**src/rtl/mem_access_unit_pkg.sv**
```systemverilog
// Shared definitions for the data-memory access unit: opcodes, response
// codes, FSM encoding and the alignment/byte-enable helpers.
package mem_access_unit_pkg;

    typedef enum logic [2:0] {
        OP_LW  = 3'd0,
        OP_LH  = 3'd1,
        OP_LHU = 3'd2,
        OP_LB  = 3'd3,
        OP_LBU = 3'd4,
        OP_SW  = 3'd5,
        OP_SH  = 3'd6,
        OP_SB  = 3'd7
    } mem_op_e;

    typedef enum logic [1:0] {
        EXC_OK         = 2'd0,
        EXC_LOAD_ADDR  = 2'd1,
        EXC_STORE_ADDR = 2'd2,
        EXC_TIMEOUT    = 2'd3
    } resp_exc_e;

    typedef enum logic [1:0] {
        ST_IDLE   = 2'd0,
        ST_ACCESS = 2'd1,
        ST_RESP   = 2'd2
    } state_e;

    function automatic logic is_store(input mem_op_e op);
        logic st;
        st = (op == OP_SW) || (op == OP_SH) || (op == OP_SB);
        return st;
    endfunction

    function automatic logic is_misaligned(input mem_op_e op, input logic [1:0] addr_lo);
        logic bad;
        case (op)
            OP_LW, OP_SW:         bad = (addr_lo != 2'b00);
            OP_LH, OP_LHU, OP_SH: bad = addr_lo[0];
            default:              bad = 1'b0;
        endcase
        return bad;
    endfunction

    // Little-endian lane enables; every load reads the full word.
    function automatic logic [3:0] access_be(input mem_op_e op, input logic [1:0] addr_lo);
        logic [3:0] be;
        case (op)
            OP_SH:   be = addr_lo[1] ? 4'b1100 : 4'b0011;
            OP_SB:   be = 4'b0001 << addr_lo;
            default: be = 4'b1111;
        endcase
        return be;
    endfunction

endpackage

```
**src/rtl/mem_access_unit_load_extend.sv**
```systemverilog
// Lane select plus sign/zero extension of a loaded word; purely combinational
// so the writeback stage can reuse it.
module load_extend
    import mem_access_unit_pkg::*;
(
    input  mem_op_e     op,
    input  logic [1:0]  addr_lo,
    input  logic [31:0] word,
    output logic [31:0] data
);

    logic [15:0] half_sel;
    logic [7:0]  byte_sel;

    always_comb begin
        half_sel = addr_lo[1] ? word[31:16] : word[15:0];
        byte_sel = word[{addr_lo, 3'b000} +: 8];
        case (op)
            OP_LW:   data = word;
            OP_LH:   data = {{16{half_sel[15]}}, half_sel};
            OP_LHU:  data = {16'h0000, half_sel};
            OP_LB:   data = {{24{byte_sel[7]}}, byte_sel};
            OP_LBU:  data = {24'h000000, byte_sel};
            default: data = 32'h0000_0000;
        endcase
    end

endmodule

```
**src/rtl/mem_access_unit.sv**
```systemverilog
// Initiator side of the data-memory port: one load/store at a time from MEM,
// with alignment/range checking, a bounded wait for mem_ready and a one-cycle response.
module mem_access_unit
    import mem_access_unit_pkg::*;
#(
    parameter int unsigned ADDR_W   = 12,
    parameter int unsigned WAIT_MAX = 15
) (
    input  logic              clk,
    input  logic              reset,
    input  logic              req_valid,
    output logic              req_ready,
    input  logic [2:0]        req_op,
    input  logic [31:0]       req_addr,
    input  logic [31:0]       req_wdata,
    input  logic [31:0]       req_pc,
    output logic [ADDR_W-1:0] mem_A,
    output logic [31:0]       mem_wdata,
    output logic              mem_read,
    output logic              mem_write,
    output logic [3:0]        mem_be,
    output logic [31:0]       mem_pc,
    input  logic [31:0]       mem_rdata,
    input  logic              mem_ready,
    output logic              resp_valid,
    output logic [31:0]       resp_rdata,
    output logic [1:0]        resp_exc
);

    localparam int CNT_W = $clog2(WAIT_MAX + 1);

    state_e            state_q, state_d;
    mem_op_e           op_q, op_d;
    logic [1:0]        addr_lo_q, addr_lo_d;
    logic [ADDR_W-1:0] mem_a_q, mem_a_d;
    logic [31:0]       mem_wdata_q, mem_wdata_d;
    logic [31:0]       mem_pc_q, mem_pc_d;
    logic              mem_read_q, mem_read_d;
    logic              mem_write_q, mem_write_d;
    logic [3:0]        mem_be_q, mem_be_d;
    logic              resp_valid_q, resp_valid_d;
    logic [31:0]       resp_rdata_q, resp_rdata_d;
    resp_exc_e         resp_exc_q, resp_exc_d;
    logic [CNT_W-1:0]  wait_cnt_q, wait_cnt_d;

    mem_op_e           req_op_e;
    logic              addr_err;
    logic [CNT_W-1:0]  wait_inc;
    logic              timeout;
    logic [31:0]       load_data;

    assign req_op_e = mem_op_e'(req_op);
    assign addr_err = is_misaligned(req_op_e, req_addr[1:0]) || (|req_addr[31:ADDR_W+2]);
    assign wait_inc = wait_cnt_q + CNT_W'(1);
    assign timeout  = !mem_ready && (wait_inc == CNT_W'(WAIT_MAX));

    load_extend u_load_extend (
        .op      (op_q),
        .addr_lo (addr_lo_q),
        .word    (mem_rdata),
        .data    (load_data)
    );

    always_ff @(posedge clk or negedge reset) begin
        if (!reset) begin
            state_q      <= ST_IDLE;
            op_q         <= OP_LW;
            addr_lo_q    <= 2'b00;
            mem_a_q      <= '0;
            mem_wdata_q  <= 32'h0000_0000;
            mem_pc_q     <= 32'h0000_0000;
            mem_read_q   <= 1'b0;
            mem_write_q  <= 1'b0;
            mem_be_q     <= 4'b0000;
            resp_valid_q <= 1'b0;
            resp_rdata_q <= 32'h0000_0000;
            resp_exc_q   <= EXC_OK;
            wait_cnt_q   <= '0;
        end else begin
            state_q      <= state_d;
            op_q         <= op_d;
            addr_lo_q    <= addr_lo_d;
            mem_a_q      <= mem_a_d;
            mem_wdata_q  <= mem_wdata_d;
            mem_pc_q     <= mem_pc_d;
            mem_read_q   <= mem_read_d;
            mem_write_q  <= mem_write_d;
            mem_be_q     <= mem_be_d;
            resp_valid_q <= resp_valid_d;
            resp_rdata_q <= resp_rdata_d;
            resp_exc_q   <= resp_exc_d;
            wait_cnt_q   <= wait_cnt_d;
        end
    end

    always_comb begin
        state_d = state_q;
        case (state_q)
            ST_IDLE:   if (req_valid) state_d = addr_err ? ST_RESP : ST_ACCESS;
            ST_ACCESS: if (mem_ready || timeout) state_d = ST_RESP;
            ST_RESP:   state_d = ST_IDLE;
            default:   state_d = ST_IDLE;
        endcase
    end

    // Outputs are registered from the transition being taken, so strobes are
    // high exactly during ACCESS and the response flops update only on entry to RESP.
    always_comb begin
        op_d         = op_q;
        addr_lo_d    = addr_lo_q;
        mem_a_d      = mem_a_q;
        mem_wdata_d  = mem_wdata_q;
        mem_pc_d     = mem_pc_q;
        resp_rdata_d = resp_rdata_q;
        resp_exc_d   = resp_exc_q;
        wait_cnt_d   = wait_cnt_q;
        mem_read_d   = 1'b0;
        mem_write_d  = 1'b0;
        mem_be_d     = 4'b0000;
        resp_valid_d = 1'b0;
        case (state_q)
            ST_IDLE: begin
                if (req_valid) begin
                    op_d        = req_op_e;
                    addr_lo_d   = req_addr[1:0];
                    mem_a_d     = req_addr[ADDR_W+1:2];
                    mem_wdata_d = req_wdata;
                    mem_pc_d    = req_pc;
                    wait_cnt_d  = '0;
                    if (addr_err) begin
                        resp_valid_d = 1'b1;
                        resp_rdata_d = 32'h0000_0000;
                        resp_exc_d   = is_store(req_op_e) ? EXC_STORE_ADDR : EXC_LOAD_ADDR;
                    end else begin
                        mem_read_d  = !is_store(req_op_e);
                        mem_write_d = is_store(req_op_e);
                        mem_be_d    = access_be(req_op_e, req_addr[1:0]);
                    end
                end
            end
            ST_ACCESS: begin
                if (mem_ready) begin
                    resp_valid_d = 1'b1;
                    resp_exc_d   = EXC_OK;
                    resp_rdata_d = is_store(op_q) ? 32'h0000_0000 : load_data;
                end else if (timeout) begin
                    resp_valid_d = 1'b1;
                    resp_exc_d   = EXC_TIMEOUT;
                    resp_rdata_d = 32'h0000_0000;
                    wait_cnt_d   = wait_inc;
                end else begin
                    wait_cnt_d  = wait_inc;
                    mem_read_d  = mem_read_q;
                    mem_write_d = mem_write_q;
                    mem_be_d    = mem_be_q;
                end
            end
            default: begin
            end
        endcase
    end

    assign req_ready  = (state_q == ST_IDLE);
    assign mem_A      = mem_a_q;
    assign mem_wdata  = mem_wdata_q;
    assign mem_pc     = mem_pc_q;
    assign mem_read   = mem_read_q;
    assign mem_write  = mem_write_q;
    assign mem_be     = mem_be_q;
    assign resp_valid = resp_valid_q;
    assign resp_rdata = resp_rdata_q;
    assign resp_exc   = resp_exc_q;

endmodule

```
**config.mk**
```make
export PLATFORM = asap7
export DESIGN_NAME = mem_access_unit
export DESIGN_NICKNAME = d
export VERILOG_FILES = /design/src/rtl/mem_access_unit_pkg.sv /design/src/rtl/mem_access_unit_load_extend.sv /design/src/rtl/mem_access_unit.sv
export SDC_FILE = /design/constraint.sdc
export NUM_CORES = 1
export LEC_CHECK = 0
export BUFFER_PORTS_ARGS = -buffer_cell BUFx2_ASAP7_75t_R
export CORE_MARGIN = 1.2
export CORE_UTILIZATION = 53
export CORNER = TC
export CTS_BUF_LIST = BUFx8_ASAP7_75t_R
export DETAILED_ROUTE_END_ITERATION = 12
export PLACE_DENSITY_LB_ADDON = 0.2
export SETUP_SLACK_MARGIN = 15.0
export SYNTH_ARGS = -nofsm -noshare
export SYNTH_HDL_FRONTEND = slang
export SYNTH_SLANG_ARGS = --single-unit
```
**constraint.sdc**
```tcl
# times in ps, capacitances in fF
create_clock -name clk -period 380 [get_ports clk]
set_clock_uncertainty 20 [all_clocks]
set_input_delay 57 -clock clk [delete_from_list [all_inputs] [get_ports clk]]
set_output_delay 57 -clock clk [all_outputs]
set_load 0.5 [all_outputs]
```
Word-level counts from Yosys, hierarchy flattened
Index checks and enable logic that the tools add are counted.

word-level totals
  latch bits = 0
  word-level logic and storage cells = 98
  memories kept = 0
  ROM bits = 0
  flip-flop bits (word level) = 128
  bits in writable memories = 0

operators by class
  bitwise logic cells = 0
  equality and inequality tests = 19
  divide/modulo/power cells = 0
  shift operators = 2
  multiply operators = 0
  magnitude comparators = 0
  mux-type cells = 42
  $add $sub $neg = 1
  reduce and logical (&&, ||, !) cells = 21

operators with widths
  operator             count
  $mux 32              5
  $pmux 32 s5          1
  $pmux 32 s2          1
  $shiftx 32x6->8      1
  $mux 4               7
  $pmux 4 s2           3
  $eq 3x3->1 const B   7
  $reduce_or 18->1     1
  $mux 16              1
  $mux 2               8
  $mux 1               10
  $eq 3x2->1 const B   3
  $pmux 1 s2           4
  $pmux 2 s2           2
  $eq 3x1->1 const B   2
  $logic_not 3->1      2
  $logic_or 1x1->1     6
  $ne 2x2->1 const B   3
  $add 4x1->4 const B  1
  $eq 4x4->1 const B   1
  $reduce_and 2->1     2
  $reduce_and 4->1     1
  $reduce_bool 2->1    2
  $shl 1x2->4 const A  1
  other kinds (9)      10

Logic depth before layout (Yosys ltp)
Gate-level depths: netlist of the first run.

  depth in word-level cells = 7
  depth in mapped cells = 8
  gate-level depth less buffers = 5

Cells and area by module
From an unflattened synthesis of the first run, not the netlist that was laid out.

unflattened totals
  cells, all modules = 653
  area total of the unflattened synthesis = 92.554 um^2

by module, submodules not included
  module           seq. area each (um^2)  area each (um^2)  instances  cells each
  mem_access_unit  48.522                 81.444            1          544
  load_extend      0.000                  11.110            1          109

Worst setup path before layout of the first run
OpenSTA, ideal clock, no wires.

  path type = input port to flip-flop
  from = input port req_addr[27]
  to = register resp_rdata_q[7], in the netlist resp_rdata[7]
  required time = 338.8 ps
  stages = 6
  path slack = 75.5 ps
  data arrival time = 263.2 ps
  path through = OR4x1 -> OR3x1 -> OR4x1 -> OAI21x1 -> BUFx3 -> AO221x1

between the ends
  longest elaborated chain between the ends = 4

RTL lines
  what                               line                   text
  start, declared                    mem_access_unit.sv:14  input logic [31:0] req_addr,
  $reduce_or 18->1                   mem_access_unit.sv:53  assign addr_err = is_misaligned(req_op_e, req_addr[1:0]) || (|req_addr[31:ADDR_W+2]);
  $logic_or 1x1->1                   mem_access_unit.sv:53
  $ne 2x1->1 (no source line)        --
  $reduce_and 4->1 (no source line)  --
  end signal, assigned               mem_access_unit.sv:90  resp_rdata_q <= resp_rdata_d;
  end, declared                      mem_access_unit.sv:42  logic [31:0] resp_rdata_q, resp_rdata_d;

No other way between the ends.
A chain may end at the register's enable or synchronous reset.

Final worst setup path of the first run
  from = register addr_lo_q[1]
  to = register resp_rdata_q[15], in the netlist resp_rdata[15]

between the ends
  longest elaborated chain between the ends = 5
  elaborated cells on any way between the ends = 6
  classes of those cells = shift (1); mux (5)

RTL lines
  what                                               line                                                                  text
  start, declared                                    mem_access_unit.sv:34                                                 logic [1:0] addr_lo_q, addr_lo_d;
  start signal, assigned                             mem_access_unit.sv:82                                                 addr_lo_q <= addr_lo_d;
  $shiftx 32x6->8 / $mux 16 (equally long branches)  mem_access_unit_load_extend.sv:17, mem_access_unit_load_extend.sv:16
  $pmux 32 s5 *                                      mem_access_unit_load_extend.sv:18                                     case (op)
  $mux 32 *                                          mem_access_unit.sv:145                                                resp_rdata_d = is_store(op_q) ? 32'h0000_0000 : load_data;
  $mux 32 *                                          mem_access_unit.sv:142                                                if (mem_ready) begin
  $pmux 32 s2 *                                      mem_access_unit.sv:121                                                case (state_q)

Every way passes the cells marked *; elsewhere a longest branch is shown, timed or not.

==> out/results.tsv, run 1 <==
metric	value	unit
grt_max_degree	82	
htreeDepth	4	
drt_wl_total	2210	um
place.detailed.hpwl	1720	um
place_inst	1094	
r2r_end	resp_rdata[15]	
fp-row-count	48	
worst-r2r-setup-slack	36	ps
cpPeakStageDelay	85	ps
drive_gt1_frac	0.428	
num_vias	7372	
setup-tns-final	0	ps
maxSlewViolCount	0	
r2r_start	addr_lo_q[1]	
power_density	7720	nW/um^2
synthFlopType	DFFASRHQNx1	
area_growth_syn_to_layout	32.2	%
dieHeight	15.6	um
finalCriticalPeriod	344	ps
synth_area_per_cell	0.142	sq um
route.detailed.wl_per_inst	1.97	um
seq_power_share	0.368	
grt_pass1_vias	7031	
io_pins	253	
clockBufferDepth	2	
power_frac_comb	0.269	
start_util	0.542	
path_class	flop to flop	
firstDrtPassIters	4	
drv_cap	0	
grt_pass1_wl	3470	um
clockRootBuffer	BUFx8	
post_layout_nonfiller_instances	1126	
ir_drop	2840	uV
synth.top_cell.area_share	0.529	
synth_most_common_cell	INVx1	
holdWs	5.50	ps
yosys.area.top_type	DFFASRHQNx1	
crit_buf_inv	2	
cts_tree	done	
wl_m4	275	um
overflow	0	
cp.required	402	ps
cp.arrival	366	ps
viasPerCell	6.55	
route.detailed.drc	0	
timing.final.hold_violations	0	
first_iter_violations	182	
path_cells	INVx1 -> BUFx3 -> AO21x1 -> AO32x1 -> OA21x2 -> AO21x1	
syn_inst	645	
fmax	2.91	GHz
power.switching	0.000289	W
wl_m3	1010	um
track_usage	0.110	
setup_viol	0	
cp-end-kind	flop	
ys_ff_latch	128	
cp_common_cell	AO21x1	
ys_warn_count	1	
fp.dieArea	242	sq um
synthesis.area	91.8	sq um
worstSetupStartpoint	addr_lo_q[1]	
crit_path_start_kind	flop	
cp_slowest_cell	DFFASRHQNx1	
rsz0062_at_grt	no	
path_max_fanout	17	
insertion_delay	62	ps
p_int	0.000647	W
synthArstFlopShare	1.00	
hp-class	input pin to asynchronous set/reset pin	
ys_types	31	
pwr-share-clk	0.363	
switching_share	0.309	
status	finished clean	
coreArea	169	sq um
numCtsBuffers	17	
period_share	0.905	
slew_headroom	0.487	
io_buffers	252	
cts_resized	0	
cts.sinks	128	
leakagePower	85.0	nW
clkSlewWorstSetupHoldPaths	15	ps
gp_congestion	0.607	
ff2ff_path_depth	6	
fp.dieW	15.6	um
path_delay_family	compound AO/OA/AOI/OAI gates	
fin_nets	1153	
antenna_left	0	
ys_top_cells_by_count	INVx1, DFFASRHQNx1, AO21x1	
wirelength_m2	761	um
worstMarginPinSlew	164	ps
synth.area.top_cells	DFFASRHQNx1, AO21x1, AND2x2	
num_antenna_cells	0	
seq_area_frac_synth	0.529	
## flip-flops by register name (all words and copies together) (netlist names)
name and count:
mem_read 1, resp_rdata 32, mem_pc 32, mem_be 4, resp_exc 2, wait_cnt_q 4
addr_lo_q 2, op_q 3, mem_A 12, resp_valid 1, mem_write 1, mem_wdata 32
state_q 2
## layout by cell type (no fill, tap or decap), types with 3 or more instances in the layout
| cell | instances |
|---|---|
| OA211x2 | 4 |
| OR2x2 | 3 |
| OAI22x1 | 6 |
| NAND2x1 | 6 |
| INVx1 | 133 |
| AO22x1 | 6 |
| TIEHIx1 | 128 |
| OR3x1 | 5 |
| BUFx6f | 3 |
| AO222x2 | 7 |
| AND2x2 | 103 |
| OR4x1 | 5 |
| BUFx3 | 10 |
| AO221x1 | 10 |
| INVx3 | 4 |
| OAI21x1 | 5 |
| INVx2 | 3 |
| AO32x1 | 10 |
| AO21x1 | 125 |
| BUFx2 | 252 |
| NOR2x1 | 3 |
| BUFx8 | 20 |
| DFFASRHQNx1 | 128 |
| AND3x1 | 14 |
| OA21x2 | 6 |
| AO22x2 | 17 |
## worst max-delay path by stage
stage                                end  slack (ps)  cells past startpoint
after floorplan            resp_rdata[7]          76                      6
after global routing      resp_rdata[15]          26                      6
after detailed placement  resp_rdata[15]          44                      6
after global placement    resp_rdata[15]          47                      6
after CTS                 resp_rdata[15]          39                      6
final                     resp_rdata[15]          36                      6
## per-layer routing
metal / share of wire / GRT usage
M7: 0 / 0
M6: 0 / 0
M5: 0.075 / 0.0552
M4: 0.12 / 0.0393
M3: 0.46 / 0.207
M2: 0.34 / 0.245
## timing repair
item                                    4_1_cts  5_1_grt
hold endpoints to repair                     16        0
hold buffers                                  1        0
setup buffers                                 0        0
endpoints found under the setup margin        0        0
## stage by stage
step	total power, W	setup WS, ps	cell area, sq um	utilization
after floorplan	0.000510	75.5	97.3	-
after global routing	0.000968	26.0	121	0.716
after detailed placement	0.000601	43.6	117	0.690
after global placement	0.000599	46.6	117	0.690
final	0.000936	36.1	121	0.716
after CTS	0.000940	38.8	121	0.716
## logic make-up (layout without fill, tap and decap cells)
kind of cell / after synthesis / after routing / share of synthesized area
XOR/XNOR: 1 / 1 / 0.00175
other: 1 / 128 / 0.000477
AO/OA/AOI/OAI: 203 / 203 / 0.239
AND/OR/NAND/NOR: 142 / 142 / 0.137
buffers and inverters: 170 / 428 / 0.0936
flip-flops: 128 / 128 / 0.529
## power by group through the flow
stage | logic, W | registers, W | clock network (W)
after global placement | 0.000248 | 0.000350 | 0
after CTS | 0.000251 | 0.000345 | 0.000343
after detailed placement | 0.000250 | 0.000351 | 0
after global routing | 0.000266 | 0.000346 | 0.000356
final | 0.000251 | 0.000345 | 0.000340
after floorplan | 0.000163 | 0.000347 | 0
## layout make-up
type | count | area (sq um)
Inverter | 132 | 5.77
Timing Repair Buffer | 265 | 19.7
Clock inverter | 11 | 0.787
Fill cell | 947 | 48.1
Tap cell | 96 | 2.80
Clock buffer | 20 | 3.50
Tie cell | 128 | 5.60
Multi-Input combinational cell | 346 | 34.6
Sequential cell | 128 | 48.5
Note: power is estimated with default switching activity, not from simulation.
==> run 2, diff against run 1 <==
- MAX_ROUTING_LAYER: not set -> M5
==> run 2 against run 1 <==
Compared with the run above: sequential cell count did not move; register-to-register slack got worse by 2 ps; clock power rose by 1%; non-clock buffer count rose by 1; worst hold slack improved by 1.6 ps; die area did not move; cell count rose by 0.18%; cell area rose by 0.32%; power rose by 0.39%; via count fell by 0.92%; routed wire length fell by 2.8%; highest routed layer unchanged.
==> out/results.tsv, run 2 (same netlist as run 1, synthesis figures left out) <==
metric	value	unit
status	finished clean	
place.detailed.hpwl	1670	um
route.detailed.drc	0	
power_density	7730	nW/um^2
fp.dieArea	242	sq um
num_vias	7304	
r2r_end	resp_rdata[15]	
grt_max_degree	82	
holdWs	7.06	ps
fmax	2.89	GHz
worst-r2r-setup-slack	34	ps
io_pins	253	
power	0.000940	W
path_max_fanout	17	
num_antenna_cells	0	
grt_pass1_vias	6786	
area_growth_syn_to_layout	32.6	%
gp_congestion	0.662	
ff2ff_path_depth	6	
pwr-share-clk	0.367	
antenna_left	0	
io_buffers	252	
final_common_cell	BUFx2	
power_frac_comb	0.267	
fp.dieW	15.6	um
fin_nets	1154	
ctsHoldBuffers	1	
viasPerCell	6.48	
postCtsSetupRepairBufs	0	
coreArea	169	sq um
cp.arrival	369	ps
cp.required	403	ps
drt_wl_total	2150	um
cp-end-kind	flop	
period_share	0.910	
rsz0062_at_grt	no	
start_util	0.542	
timing.final.hold_violations	0	
cts.sinks	128	
ir_drop	3110	uV
firstDrtPassIters	4	
setup-tns-final	0	ps
grt_pass1_wl	3370	um
setup_viol	0	
path_class	flop to flop	
drv_cap	0	
cts_tree	done	
maxSlewViolCount	0	
worstMarginPinSlew	195	ps
fp-row-count	48	
drive_gt1_frac	0.429	
switching_share	0.316	
first_iter_violations	181	
slew_headroom	0.390	
power.switching	0.000297	W
cts_resized	0	
p_int	0.000643	W
clkSlewWorstSetupHoldPaths	16	ps
seq_power_share	0.366	
track_usage	0.139	
crit_path_start_kind	flop	
fillerInstances	983	
clockRootBuffer	BUFx8	
dieHeight	15.6	um
clockBufferDepth	2	
numCtsBuffers	17	
r2r_start	addr_lo_q[1]	
leakagePower	85.3	nW
finalCriticalPeriod	346	ps
final_cell_mix	BUFx2, INVx1, DFFASRHQNx1, TIEHIx1, AO21x1	
insertion_delay	62	ps
final_core_util	0.718	
overflow	0	
route.detailed.wl_per_inst	1.91	um
hp-class	input pin to asynchronous set/reset pin	
htreeDepth	4	
[run 2: cell types whose count changed in the layout (fill, tap and decap cells not counted), sizes merged]
cell	before	now
CKINVDC	0	1
INV	143	144
[run 2: power groups by stage]
stage	Clock [W]	Combinational, W	Sequential, W
floorplan	0	0.000163	0.000347
global placement	0	0.000249	0.000350
detailed placement	0	0.000249	0.000351
CTS	0.000348	0.000251	0.000345
global route	0.000362	0.000265	0.000346
finish	0.000345	0.000251	0.000344
[run 2: critical path, stage by stage, from the launching register on]
cell and delay, ps:
DFFASRHQNx1 85, INVx1 29, BUFx3 37, AO21x1 22, AO32x1 73, OA21x2 42
AO21x1 16
[run 2: worst max-delay path by stage]
stage / startpoint / end / slack [ps] / cells after the start
CTS: addr_lo_q[1] / resp_rdata[15] / 38 / 6
floorplan: req_addr[27] / resp_rdata[7] / 76 / 6
detailed placement: addr_lo_q[1] / resp_rdata[15] / 40 / 6
global route: addr_lo_q[1] / resp_rdata[15] / 24 / 6
finish: addr_lo_q[1] / resp_rdata[15] / 34 / 6
global placement: addr_lo_q[1] / resp_rdata[15] / 47 / 6
[run 2: per-stage QoR]
step / cells / instance area [sq um] / worst slack (ps)
2_1_floorplan: 772 / 97.3 / 75.5
3_3_place_gp: 1095 / 117 / 46.7
3_5_place_dp: 1095 / 117 / 40.1
4_1_cts: 1128 / 122 / 37.5
5_1_grt: 1128 / 122 / 23.7
6_report: 1128 / 122 / 34.2
[run 2: layout make-up]
cell class	instances	area [sq um]	share of cell area
clock buffers	19	3.32	0.0273
clock inverters	13	1.27	0.0104
inverters	132	5.77	0.0474
multi-input cells	346	34.6	0.285
flip-flops and latches	128	48.5	0.399
well taps	96	2.80	0.0230
tie cells	128	5.60	0.0460
repair buffers	266	19.8	0.162
[run 2: layer usage]
metal,share of wire,up-vias,GRT usage,routed length (um)
M1,-,2735,-,-
M4,0.12,153,0.0377,267
M2,0.36,3822,0.246,765
M5,0.079,0,0.0557,169
M6,0,0,-,0
M7,0,-,-,0
M3,0.44,594,0.193,950
